### config.mk
export PLATFORM = asap7
export DESIGN_NAME = logic_unit_pipe
export DESIGN_NICKNAME = d
export VERILOG_FILES = /design/src/rtl/logic_unit_pipe.sv
export SDC_FILE = /design/constraint.sdc
export NUM_CORES = 1
export LEC_CHECK = 0
export ABC_AREA = 1
export BUFFER_PORTS_ARGS = -buffer_cell BUFx2_ASAP7_75t_R
export CORE_AREA = 1 1 17.3 17.5
export CORNER = TC
export DETAILED_ROUTE_END_ITERATION = 6
export DIE_AREA = 0 0 18.3 18.5
export PLACE_DENSITY_LB_ADDON = 0.1
export SLEW_MARGIN = 0
export SYNTH_ARGS = -nofsm -noshare
export SYNTH_HDL_FRONTEND = slang
export SYNTH_SLANG_ARGS = --single-unit
### constraint.sdc
# times in ps, capacitances in fF
create_clock -name clk -period 460 [get_ports clk]
set_clock_uncertainty 15 [all_clocks]
set_input_delay 69 -clock clk [delete_from_list [all_inputs] [get_ports clk]]
set_output_delay 69 -clock clk [all_outputs]
set_load 1 [all_outputs]
### src/rtl/logic_unit_pipe.sv
// Registered bitwise gate unit with pairwise and multi-beat fold modes.
// Latency: 1 cycle from the accepted (last) beat to out_valid.
// Backpressure: in_ready = !out_valid || out_ready; single output register, no skid.
module logic_unit_pipe #(
  parameter int WIDTH = 8,
  parameter int CNT_W = 8
) (
  input  logic             clk,
  input  logic             rst_n,
  input  logic             in_valid,
  output logic             in_ready,
  input  logic [2:0]       op,
  input  logic             mode,
  input  logic [WIDTH-1:0] a,
  input  logic [WIDTH-1:0] b,
  input  logic             in_last,
  output logic             out_valid,
  input  logic             out_ready,
  output logic [WIDTH-1:0] out_data,
  output logic             out_zero,
  output logic             out_parity,
  output logic [CNT_W-1:0] out_beats
);

  localparam logic [2:0] OP_NOT  = 3'b000;
  localparam logic [2:0] OP_AND  = 3'b001;
  localparam logic [2:0] OP_OR   = 3'b010;
  localparam logic [2:0] OP_NAND = 3'b011;
  localparam logic [2:0] OP_NOR  = 3'b100;
  localparam logic [2:0] OP_XOR  = 3'b101;
  localparam logic [2:0] OP_XNOR = 3'b110;
  localparam logic [2:0] OP_PASS = 3'b111;

  localparam logic [CNT_W-1:0] CNT_ONE = CNT_W'(1);
  localparam logic [CNT_W-1:0] CNT_MAX = {CNT_W{1'b1}};

  typedef enum logic {
    IDLE  = 1'b0,
    ACCUM = 1'b1
  } state_t;

  typedef struct packed {
    logic [WIDTH-1:0] dat;
    logic [CNT_W-1:0] beats;
  } res_t;

  function automatic logic [WIDTH-1:0] gate_f(input logic [2:0] sel,
                                              input logic [WIDTH-1:0] x,
                                              input logic [WIDTH-1:0] y);
    logic [WIDTH-1:0] r;
    r = x;
    case (sel)
      OP_NOT:  r = ~x;
      OP_AND:  r = x & y;
      OP_OR:   r = x | y;
      OP_NAND: r = ~(x & y);
      OP_NOR:  r = ~(x | y);
      OP_XOR:  r = x ^ y;
      OP_XNOR: r = ~(x ^ y);
      OP_PASS: r = x;
      default: r = x;
    endcase
    return r;
  endfunction

  // NOT and PASS are unary: each fold beat replaces the accumulator.
  function automatic logic [WIDTH-1:0] fold_step(input logic [2:0] sel,
                                                 input logic [WIDTH-1:0] acc_v,
                                                 input logic [WIDTH-1:0] x);
    logic [WIDTH-1:0] r;
    if (sel == OP_PASS)     r = x;
    else if (sel == OP_NOT) r = ~x;
    else                    r = gate_f(sel, acc_v, x);
    return r;
  endfunction

  state_t           state, state_nxt;
  logic [WIDTH-1:0] acc, acc_nxt;
  logic [CNT_W-1:0] cnt, cnt_nxt;
  logic [2:0]       op_r, op_nxt;
  logic             accept;
  logic             emit;
  res_t             res;

  assign in_ready = !out_valid || out_ready;
  assign accept   = in_valid && in_ready;

  always_comb begin
    state_nxt = state;
    acc_nxt   = acc;
    cnt_nxt   = cnt;
    op_nxt    = op_r;
    emit      = 1'b0;
    res       = '0;
    if (accept) begin
      case (state)
        IDLE: begin
          if (!mode) begin
            emit      = 1'b1;
            res.dat   = gate_f(op, a, b);
            res.beats = CNT_ONE;
          end else begin
            op_nxt  = op;
            acc_nxt = (op == OP_NOT) ? ~a : a;
            cnt_nxt = CNT_ONE;
            if (in_last) begin
              emit      = 1'b1;
              res.dat   = acc_nxt;
              res.beats = cnt_nxt;
            end else begin
              state_nxt = ACCUM;
            end
          end
        end
        ACCUM: begin
          acc_nxt = fold_step(op_r, acc, a);
          cnt_nxt = (cnt == CNT_MAX) ? cnt : cnt + CNT_ONE;
          if (in_last) begin
            emit      = 1'b1;
            res.dat   = acc_nxt;
            res.beats = cnt_nxt;
            state_nxt = IDLE;
          end
        end
        default: state_nxt = IDLE;
      endcase
    end
  end

  always_ff @(posedge clk or negedge rst_n) begin
    if (!rst_n) begin
      state <= IDLE;
      acc   <= '0;
      cnt   <= '0;
      op_r  <= OP_NOT;
    end else begin
      state <= state_nxt;
      acc   <= acc_nxt;
      cnt   <= cnt_nxt;
      op_r  <= op_nxt;
    end
  end

  // A result loading in the same cycle as the sink drains the old one keeps out_valid high.
  always_ff @(posedge clk or negedge rst_n) begin
    if (!rst_n) begin
      out_valid  <= 1'b0;
      out_data   <= '0;
      out_zero   <= 1'b0;
      out_parity <= 1'b0;
      out_beats  <= '0;
    end else if (emit) begin
      out_valid  <= 1'b1;
      out_data   <= res.dat;
      out_zero   <= (res.dat == '0);
      out_parity <= ^res.dat;
      out_beats  <= res.beats;
    end else if (out_ready) begin
      out_valid  <= 1'b0;
    end
  end

endmodule

# ---- After elaboration in Yosys (flattened, before gate mapping)
# Cells that the tools add are included.
dict set report classes {
  add_sub_neg 1
  multipliers 0
  n_div 0
  order_cmp 0
  n_eq_ne 16
  n_shift 0
  n_mux 24
  bitwise 14
  n_reduce_logical 10
}
# op n
set op_table {}
lappend op_table {{$mux 16} 4}
lappend op_table {{$pmux 8 s8} 1}
lappend op_table {{$not 8->8} 7}
lappend op_table {{$mux 8} 6}
lappend op_table {{$pmux 8 s6} 1}
lappend op_table {{$pmux 16 s2} 1}
lappend op_table {{$pmux 8 s2} 2}
lappend op_table {{$eq 3x3->1 const B} 8}
lappend op_table {{$and 8x8->8} 2}
lappend op_table {{$or 8x8->8} 2}
lappend op_table {{$xor 8x8->8} 2}
lappend op_table {{$eq 3x2->1 const B} 4}
lappend op_table {{$add 8x1->8 const B} 1}
lappend op_table {{$eq 8x8->1 const B} 1}
lappend op_table {{$logic_not 8->1} 1}
lappend op_table {{$reduce_xor 8->1} 1}
lappend op_table {{$mux 1} 7}
lappend op_table {{$eq 3x1->1 const B} 2}
lappend op_table {{$logic_not 3->1} 2}
lappend op_table {{$pmux 1 s2} 2}
lappend op_table {{$reduce_and 3->1} 1}
lappend op_table {{$ne 2x2->1 const B} 1}
lappend op_table {{$reduce_and 2->1} 1}
lappend op_table {{$reduce_bool 2->1} 1}
lappend op_table {{4 further kinds} 4}
dict set report word_totals {
  regBits 39
  latch_bits 0
  mem_bits_rw 0
  mem_bits_ro 0
  input_bits 25
  memories 0
}

# ---- Depth between registers and ports, before layout
# Gate-level depths: netlist of the first run.
dict set report depth {
  ltp_word 9
  ltp_mapped 14
  mapped_depth_nobuf 13
}

# ---- Least setup slack after synthesis of the first run
# OpenSTA, ideal clock, no wires.
dict set report synth_path {
  path_kind {register to register}
  start {register op_r[2]}
  end {register out_parity}
  arrival_time_ps 345.1
  setup_slack_ps 72.1
  stages_incl_launch_ff 13
  n_path_buf 0
  period_less_slack_ps 387.9
  cell_sequence {DFFASRHQNx1 -> INVx1 -> NOR2x1 -> NAND2x2 -> INVx1 -> OAI21x1 -> AOI21x1 -> OAI21x1 -> OAI21x1 -> XOR2x2 -> XOR2x1 -> NAND2x1 -> NAND3x1}
}
dict set report synth_between {
  elab_chain_cells 8
  elab_cells_between_ends 15
  classes_between {7 x eq/ne; 6 x mux; 2 x reduce/logical}
}
# element line
set synth_lines {}
lappend synth_lines {{from (decl)} 80} ;# logic [2:0] op_r, op_nxt;
lappend synth_lines {{from (signal assigned)} 140} ;# op_r <= op_nxt;
lappend synth_lines {{$eq 3x3->1 (tied with other cells)} 52} ;# case (sel)
lappend synth_lines {{$pmux 8 s6} 52}
lappend synth_lines {{$mux 8} 72} ;# else if (sel == OP_NOT) r = ~x;
lappend synth_lines {{$mux 8 *} 71} ;# if (sel == OP_PASS) r = x;
lappend synth_lines {{$mux 16 *} 118} ;# if (in_last) begin
lappend synth_lines {{$pmux 16 s2 *} 96} ;# case (state)
lappend synth_lines {{$mux 16 *} 95} ;# if (accept) begin
lappend synth_lines {{$reduce_xor 8->1 *} 156} ;# out_parity <= ^res.dat;
lappend synth_lines {{to (signal assigned)} 156}
lappend synth_lines {{to (decl)} 21} ;# output logic out_parity,
# Mark *: on every way between the ends. The rest lies on a longest branch, timed or not.
# A chain may end at the register's enable or synchronous reset.

# ---- Worst setup path in the final report of the first run
# Ends and elaborated chain as after synthesis.

==> results of run 1 <==
-- per-layer routing --
metal / global-route usage / routed length (um) / vias to the layer above / share of wire
M7: 0 / 0 / - / 0
M6: 0 / 0 / 0 / 0
M5: 0.01084 / 30 / 0 / 0.019
M4: 0.01323 / 79 / 27 / 0.050
M3: 0.1225 / 802 / 155 / 0.51
M2: 0.1293 / 667 / 2604 / 0.42
M1: - / - / 1869 / -
-- synthesized netlist by cell type, types with 2 or more instances --
library cell and instances:
INVx2_ASAP7_75t_R 5, NAND2x1_ASAP7_75t_R 74, AO22x1_ASAP7_75t_R 5, OAI22x1_ASAP7_75t_R 8, AND4x1_ASAP7_75t_R 3, BUFx2_ASAP7_75t_R 16
OAI21x1_ASAP7_75t_R 34, XNOR2x2_ASAP7_75t_R 7, NOR3x1_ASAP7_75t_R 10, OA21x2_ASAP7_75t_R 15, AO32x1_ASAP7_75t_R 2, XNOR2x1_ASAP7_75t_R 2
AOI22x1_ASAP7_75t_R 11, BUFx6f_ASAP7_75t_R 2, AOI21x1_ASAP7_75t_R 36, DFFASRHQNx1_ASAP7_75t_R 39, NAND2x2_ASAP7_75t_R 5, OR3x1_ASAP7_75t_R 4
BUFx3_ASAP7_75t_R 2, XOR2x2_ASAP7_75t_R 18, AND3x1_ASAP7_75t_R 12, XOR2x1_ASAP7_75t_R 5, OR2x2_ASAP7_75t_R 6, BUFx12f_ASAP7_75t_R 2
NOR2x1_ASAP7_75t_R 92, NAND3x1_ASAP7_75t_R 8, AND2x2_ASAP7_75t_R 11, NOR2x2_ASAP7_75t_R 11, BUFx4f_ASAP7_75t_R 3, INVx1_ASAP7_75t_R 83
AO21x1_ASAP7_75t_R 21
-- flip-flops by register name, summed over array words and instances (netlist names) --
| signal | count |
|---|---|
| cnt | 8 |
| state | 1 |
| acc | 8 |
| out_parity | 1 |
| out_data | 8 |
| op_r | 3 |
| out_zero | 1 |
| out_valid | 1 |
| out_beats | 8 |
-- path summary, 6_finish.rpt --
check | startpoint | to | cells past startpoint
max in group asynchronous | rst_n | out_zero | 1
worst min-delay path | out_ready | out_valid | 3
worst max-delay path | op_r[2] | out_parity | 12
worst min register to register | out_beats[3] | out_beats[3] | 1
min in group asynchronous | rst_n | out_beats[4] | 1
worst max register to register | op_r[2] | out_parity | 12
-- metrics by stage --
step	hold WS [ps]	std cells	total power, mW	worst slack (ps)
5_1_grt	17.69	758	0.5824	27.78
3_3_place_gp	42.77	750	0.4921	28.52
4_1_cts	18.24	758	0.5626	43.73
3_5_place_dp	43.86	750	0.4936	28.51
6_report	21.23	758	0.5546	45.32
2_1_floorplan	32.84	598	0.4330	72.15
-- layout by cell type (no fill, tap or decap), drive strengths merged, types with 2 or more instances in the layout --
cell type  instances
INV               92
OAI22              8
AOI22             11
OA21              15
AND4               3
NAND2             79
TIEHI             39
AO21              21
AOI21             36
AND3              12
AO32               2
AO22               5
NOR3              10
XOR2              23
OAI21             34
XNOR2              9
NAND3              8
OR2                6
OR3                4
AND2              12
NOR2             103
DFFASRHQN         39
BUF               65
-- cell families (layout without fill, tap and decap cells) --
logic type / count (synthesis) / after routing / synth area share
AND/OR/NAND/NOR: 238 / 238 / 0.3547
flip-flops: 39 / 39 / 0.2262
other: 1 / 39 / 0.0006692
AO/OA/AOI/OAI: 133 / 133 / 0.2342
buffers and inverters: 117 / 157 / 0.1042
XOR/XNOR: 32 / 32 / 0.08008
-- worst max-delay path, cell delays in order, from the launching register on --
cell and delay (ps):
DFFASRHQNx1_ASAP7_75t_R 85, INVx1_ASAP7_75t_R 32, NAND3x1_ASAP7_75t_R 36, INVx1_ASAP7_75t_R 41, NAND2x1_ASAP7_75t_R 22, AOI21x1_ASAP7_75t_R 13
OAI21x1_ASAP7_75t_R 19, AOI21x1_ASAP7_75t_R 19, NOR2x2_ASAP7_75t_R 21, XOR2x1_ASAP7_75t_R 34, XOR2x1_ASAP7_75t_R 28, NAND2x1_ASAP7_75t_R 12
NAND3x1_ASAP7_75t_R 15
-- final cells by class --
type | instances | area [um2] | area share
Clock inverter | 1 | 0.08748 | 0.001195
Tie cell | 39 | 1.706 | 0.02330
Tap cell | 120 | 3.499 | 0.04780
Timing Repair Buffer | 58 | 4.432 | 0.06055
Multi-Input combinational cell | 403 | 43.73 | 0.5973
Clock buffer | 7 | 0.7873 | 0.01075
Sequential cell | 39 | 14.78 | 0.2020
Inverter | 91 | 4.184 | 0.05716
-- power breakdown --
part | switching, mW | internal [mW]
clock | 0.0361 | 0.0319
combinational | 0.198 | 0.133
sequential | 0.0276 | 0.128
==> impl_metrics.toml, run 1 <==
[run_status]
result_of_the_run = "finished clean"

[drt]
postRouteAntennaNets = 0
drt_drc_violations_left = 0
vias = 4655
viasPerCell = 6.141
route.detailed.wl_per_inst_um = 2.084
totalWireLength_um = 1580
first_iter_violations = 73
first_pass_iters = 4

[power_and_ir_drop]
leakagePower_nw = 50.82
power_density_mw_per_mm2 = 7575
irDropWorstVdd_mv = 2.377

[clock_network]
clock_latency_ps = 58
postCtsSetupBuffers = 0
clk_pin_slew_worst_paths_ps = 25
clock_tree.htree_level_count = 2
cts_tree = "done"
clock_tree.buffer_depth = 2
cts.sink_count = 39
post_cts_hold_buffer_count = 0
post_cts_resize_count = 0
cts-buffers-inserted = 5
root_buffer = "BUFx4_ASAP7_75t_R"

[critical_path]
worst_setup_path_start_kind = "flip-flop"
cp_max_fo = 6
worst_setup_path_end_kind = "flip-flop"
timing.reg2reg.setup_slack_ps = 45
critPathRequiredTime_ps = 485
crit_type = "reg2reg"
arrival_ps = 440

[logic_synthesis]
number_of_unique_standard_cell_types_used_by_synthesis = 39
synth.cell_area_um2 = 65.36
syn-mean-instance-area_um2 = 0.1167
synthDominantCellAreaShare = 0.2262
ys_async_sr_fraction = 1.000
yosys_most_used_dff = "DFFASRHQNx1_ASAP7_75t_R"
syn-instance-count = 560
leading_area_contributor_after_synthesis = "DFFASRHQNx1_ASAP7_75t_R"
synth_seq_cells = 39
ys_warn_count = 1
yosys-top-cells-area = "DFFASRHQNx1_ASAP7_75t_R 23%, NOR2x1_ASAP7_75t_R 12%, NAND2x1_ASAP7_75t_R 9.9%, AOI21x1_ASAP7_75t_R 6.4%, OAI21x1_ASAP7_75t_R 6.1%"
synth.yosys.seq_area_share = 0.2262

[finish]
postLayoutCellArea_um2 = 73.21
n_antenna_cell = 0
filler_cell_count = 1276
final_design_utilization = 0.2780
area_growth_pct = 12.00
drive_above_1_share = 0.2335
design.final.nets = 662

[timing]
maxSlewViolCount = 0
setup_repair_after_global_routing_missed_its_margin = "false"
setup_viol = 0
fin_crit_sh = 0.9015
layout_min_cycle_time_ps = 414.7
finalSetupTns_ps = 0
finalHoldViolations = 0
max_slew_margin = 0.4157
max_clock_freq_ghz = 2.412
tightest_slew_ps = 187.0

[placement]
gp_congestion = 0.5668
place.detailed.hpwl_um = 1293
place.port_buffers = 44
postPlaceCellArea_um2 = 72.33

[job]
max-cap-violations = 0

[global_route]
globalRouteOverflowTotal = 0
gr-usage-all-layers = 0.05714
via_count_of_the_first_global_routing_pass = 4368
grt_pass1_wl_um = 2401
grt_start_max_net_pins = 40

[die]
number_of_cell_rows = 60
core_area_um2 = 263.3
initial_core_utilization = 0.2482
die_height_um = 18.50
die_w_um = 18.30
ios = 45
floorplan.die_area_um2 = 338.6

[worst_hold_path]
hold_path_class = "in2reg"
(Power assumes the default switching activity.)
==> run 2: changes to the inputs <==
--- a/config.mk
+++ b/config.mk
@@ -7,10 +7,10 @@
 export LEC_CHECK = 0
 export ABC_AREA = 1
 export BUFFER_PORTS_ARGS = -buffer_cell BUFx2_ASAP7_75t_R
-export CORE_AREA = 1 1 17.3 17.5
+export CORE_AREA = 1 1 12.6 24.2
 export CORNER = TC
 export DETAILED_ROUTE_END_ITERATION = 6
-export DIE_AREA = 0 0 18.3 18.5
+export DIE_AREA = 0 0 13.6 25.2
 export PLACE_DENSITY_LB_ADDON = 0.1
 export SLEW_MARGIN = 0
 export SYNTH_ARGS = -nofsm -noshare
==> impl_metrics.toml, run 2 (synthesis results as in run 1) <==
[clock_network]
root_buffer = "BUFx8_ASAP7_75t_R"
clk_pin_slew_worst_paths_ps = 19
clock_latency_ps = 51
cts-buffers-inserted = 5
post_cts_resize_count = 0
post_cts_hold_buffer_count = 0
postCtsSetupBuffers = 0
cts_tree = "done"
clock_tree.buffer_depth = 2
clock_tree.htree_level_count = 2
cts.sink_count = 39

[finish]
n_antenna_cell = 0
final_design_utilization = 0.2844
drive_above_1_share = 0.2359
finalNonFillerCells = 810
design.final.nets = 664
postLayoutCellArea_um2 = 75.44
most_frequent_standard_cell_in_the_layout_excluding_fill_and_tap_cells = "NOR2x1_ASAP7_75t_R"
area_growth_pct = 15.41
layout.cells.most_common_list = "92 x NOR2x1_ASAP7_75t_R, 83 x INVx1_ASAP7_75t_R, 74 x NAND2x1_ASAP7_75t_R, 44 x BUFx2_ASAP7_75t_R"

[critical_path]
path_cells = "INVx2, NAND3x1, INVx1, NAND2x1, AOI21x1, OAI21x1, AOI21x1, NOR2x2, XOR2x1, XOR2x1, NAND2x1, NAND3x1"
cp.buffers_inverters = 2
worst_setup_path_start_kind = "flip-flop"
critPathRequiredTime_ps = 476
worst_path_dominant_cell_family = "simple AND/OR/NAND/NOR gates"
crit_type = "reg2reg"
crit_path_top_delay_cell = "DFFASRHQNx1_ASAP7_75t_R"
cp_max_fo = 14
arrival_ps = 437
max_stage_delay_ps = 70
worst_setup_path_end_kind = "flip-flop"

[die]
die_w_um = 13.60
floorplan.die_area_um2 = 342.7
initial_core_utilization = 0.2465
ios = 45
die_height_um = 25.20
number_of_cell_rows = 85
core_area_um2 = 265.2

[power_and_ir_drop]
irDropWorstVdd_mv = 1.291
power_density_mw_per_mm2 = 7619
leakagePower_nw = 51.65
post-layout-total-power_uw = 574.7

[drt]
viasPerCell = 5.742
route.detailed.wl_per_inst_um = 2.051
totalWireLength_um = 1661
drt_drc_violations_left = 0
postRouteAntennaNets = 0
first_iter_violations = 58
first_pass_iters = 4
vias = 4651

[placement]
place.detailed.hpwl_um = 1400
gp_congestion = 0.5470
postPlaceCellArea_um2 = 74.08
dp_worst_setup_slack_ps = 24.39
place.port_buffers = 44
post-place-cells = 802

[timing]
layout_min_cycle_time_ps = 420.3
setup_viol = 0
fin_crit_sh = 0.9136
fin_hold_ws_ps = 32.46
max_slew_margin = 0.4104
finalSetupTns_ps = 0
maxSlewViolCount = 0
setup_repair_after_global_routing_missed_its_margin = "false"
finalHoldViolations = 0
max_clock_freq_ghz = 2.379
tightest_slew_ps = 188.7
final.setup.worst_slack_ps = 39.73

[run_status]
result_of_the_run = "finished clean"

[global_route]
gr-usage-all-layers = 0.06131
via_count_of_the_first_global_routing_pass = 4609
globalRouteOverflowTotal = 0
grt_pass1_wl_um = 2531
grt_start_max_net_pins = 40

[worst_hold_path]
hold_path_class = "in2reg"

[job]
max-cap-violations = 0
[run 2: per-layer routing]
layer	up-vias	GRT usage	routed length [um]
M7	-	0	0
M6	0	0	0
M5	0	0.02095	55
M4	29	0.006870	52
M3	126	0.1521	1007
M2	2625	0.1106	546
M1	1871	-	-
[run 2: cell type report]
class / count / area [um2]
Tie cell: 39 / 1.706
Inverter: 91 / 4.184
Fill cell: 1294 / 189.8
Clock inverter: 3 / 0.4811
Clock buffer: 5 / 0.8748
Tap cell: 170 / 4.957
Sequential cell: 39 / 14.78
Multi-Input combinational cell: 403 / 43.73
Timing Repair Buffer: 60 / 4.724
[run 2: path summary, 6_finish.rpt]
kind / from / endpoint / slack, ps / cells past startpoint
setup / recovery: op_r[0] / out_parity / 40 / 12
max in group asynchronous: rst_n / acc[2] / 352 / 1
hold / removal: out_ready / out_valid / 32 / 3
hold reg to reg: out_data[5] / out_data[5] / 43 / 1
min in group asynchronous: rst_n / out_beats[1] / 33 / 1
setup reg to reg: op_r[0] / out_parity / 40 / 12
[run 2: power by group]
group | switching [mW] | leakage (nW) | internal [mW]
logic | 0.202 | 43.7 | 0.134
clock network | 0.0436 | 1.51 | 0.0407
registers | 0.0256 | 6.47 | 0.129
total | 0.272 | 51.7 | 0.303
[run 2: worst register-to-register path: cells and delay by family, from the launching register on]
kind | cells | stage delay (ps)
buffers and inverters | 2 | 80
and+or+nand+nor | 5 | 121
AOI/OAI and AO/OA | 3 | 54
DFF | 1 | 70
xor gates and xnor gates | 2 | 61
==> run 3: changes to the inputs <==
--- a/config.mk
+++ b/config.mk
@@ -7,10 +7,10 @@
 export LEC_CHECK = 0
 export ABC_AREA = 1
 export BUFFER_PORTS_ARGS = -buffer_cell BUFx2_ASAP7_75t_R
-export CORE_AREA = 1 1 12.6 24.2
+export CORE_AREA = 1 1 8.5 16
 export CORNER = TC
 export DETAILED_ROUTE_END_ITERATION = 6
-export DIE_AREA = 0 0 13.6 25.2
+export DIE_AREA = 0 0 9.5 17
 export PLACE_DENSITY_LB_ADDON = 0.1
 export SLEW_MARGIN = 0
 export SYNTH_ARGS = -nofsm -noshare
==> constraint.sdc (replaced) <==
# times in ps, capacitances in fF
create_clock -name clk -period 450 [get_ports clk]
set_clock_uncertainty 15 [all_clocks]
set_input_delay 67.5 -clock clk [delete_from_list [all_inputs] [get_ports clk]]
set_output_delay 67.5 -clock clk [all_outputs]
set_load 1 [all_outputs]
==> impl_metrics.toml, run 3 (synthesis results as in run 1) <==
[die]
die_w_um = 9.500
number_of_cell_rows = 55
initial_core_utilization = 0.5906
die_height_um = 17
ios = 45
core_area_um2 = 110.7
floorplan.die_area_um2 = 161.5

[clock_network]
post_cts_resize_count = 0
root_buffer = "BUFx4_ASAP7_75t_R"
clock_latency_ps = 57
clk_pin_slew_worst_paths_ps = 24
clock_tree.htree_level_count = 2
cts_tree = "done"
clock_tree.buffer_depth = 2
cts.sink_count = 39
post_cts_hold_buffer_count = 0
cts-buffers-inserted = 5
postCtsSetupBuffers = 0

[critical_path]
critPathRequiredTime_ps = 475
worst_setup_path_start_kind = "flip-flop"
path_common_cell = "NOR2x1_ASAP7_75t_R"
arrival_ps = 442
crit_path_top_delay_cell = "DFFASRHQNx1_ASAP7_75t_R"
crit_type = "reg2reg"
cp_max_fo = 7
worst_setup_path_end_kind = "flip-flop"
worst_path_dominant_cell_family = "simple AND/OR/NAND/NOR gates"
max_stage_delay_ps = 88
path_cells = "NOR2x1, INVx1, AOI21x1, NOR2x1, NAND2x1, OAI21x1, AOI21x1, NOR2x1, XOR2x2, XNOR2x1, NAND2x1, NAND3x1"
cp.buffers_inverters = 1

[timing]
setup_repair_after_global_routing_missed_its_margin = "false"
setup_viol = 0
max_clock_freq_ghz = 2.401
finalHoldViolations = 0
layout_min_cycle_time_ps = 416.6
final.setup.worst_slack_ps = 33.44
fin_hold_ws_ps = 19.15
fin_crit_sh = 0.9257
tightest_slew_ps = 181.8
finalSetupTns_ps = 0
maxSlewViolCount = 0
max_slew_margin = 0.4319

[global_route]
via_count_of_the_first_global_routing_pass = 4762
globalRouteOverflowTotal = 0
grt_pass1_wl_um = 2253
gr-usage-all-layers = 0.1119
grt_start_max_net_pins = 40

[placement]
gp_congestion = 0.5540
dp_worst_setup_slack_ps = 22.68
place.detailed.hpwl_um = 1189
place.port_buffers = 44

[power_and_ir_drop]
post-layout-total-power_uw = 559.2
power_density_mw_per_mm2 = 7688
leakagePower_nw = 50.55
irDropWorstVdd_mv = 2.212

[finish]
drive_above_1_share = 0.2323
layout.cells.most_common_list = "92 x NOR2x1_ASAP7_75t_R, 83 x INVx1_ASAP7_75t_R, 74 x NAND2x1_ASAP7_75t_R, 45 x BUFx2_ASAP7_75t_R"
most_frequent_standard_cell_in_the_layout_excluding_fill_and_tap_cells = "NOR2x1_ASAP7_75t_R"
n_antenna_cell = 0
area_growth_pct = 11.29
final_design_utilization = 0.6573
design.final.nets = 661

[drt]
route.detailed.wl_per_inst_um = 1.865
postRouteAntennaNets = 0
first_iter_violations = 89
first_pass_iters = 4
vias = 4617
totalWireLength_um = 1393
m4_length_um = 69
wl_m2_um = 392
viasPerCell = 6.181
drt_drc_violations_left = 0
wl_m3_um = 898

[job]
max-cap-violations = 0

[worst_hold_path]
hold_path_class = "in2async"

[run_status]
result_of_the_run = "finished clean"
run 3: worst paths after layout:
kind	endpoint	slack [ps]	from	depth (start not counted)
worst max-delay path	out_parity	33	op_r[2]	12
worst min-delay path	cnt[4]	19	rst_n	1
worst max register to register	out_parity	33	op_r[2]	12
worst min register to register	out_data[4]	42	out_data[4]	1
max in group asynchronous	acc[0]	357	rst_n	1
min in group clk	out_valid	21	out_ready	3
run 3: final cells by class:
type	instances	area (um2)
clock buffers	6	0.5832
clock inverters	2	0.1458
fillers	714	37.92
inverters	91	4.184
multi-input cells	403	43.73
flip-flops and latches	39	14.78
well taps	110	3.208
tie cells	39	1.706
repair buffers	57	4.403
run 3: report_power, final:
part	switching, mW	internal, mW
combinational	0.207	0.136
sequential	0.0256	0.131
clock	0.0354	0.0242
run 3: metrics by stage:
| stage | instances | area (um2) |
|---|---|---|
| global placement | 739 | 72.01 |
| floorplan | 598 | 67.02 |
| global route | 747 | 72.74 |
| detailed placement | 739 | 72.01 |
| finish | 747 | 72.74 |
| CTS | 747 | 72.74 |
run 3: metal layers:
| layer | vias to the layer above | part of all wire | track usage |
|---|---|---|---|
| M7 | - | 0 | 0 |
| M6 | 0 | 0 | 0 |
| M5 | 0 | 0.023 | 0.02347 |
| M4 | 32 | 0.050 | 0.01729 |
| M3 | 164 | 0.64 | 0.3069 |
| M2 | 2554 | 0.28 | 0.1771 |
| M1 | 1867 | - | - |
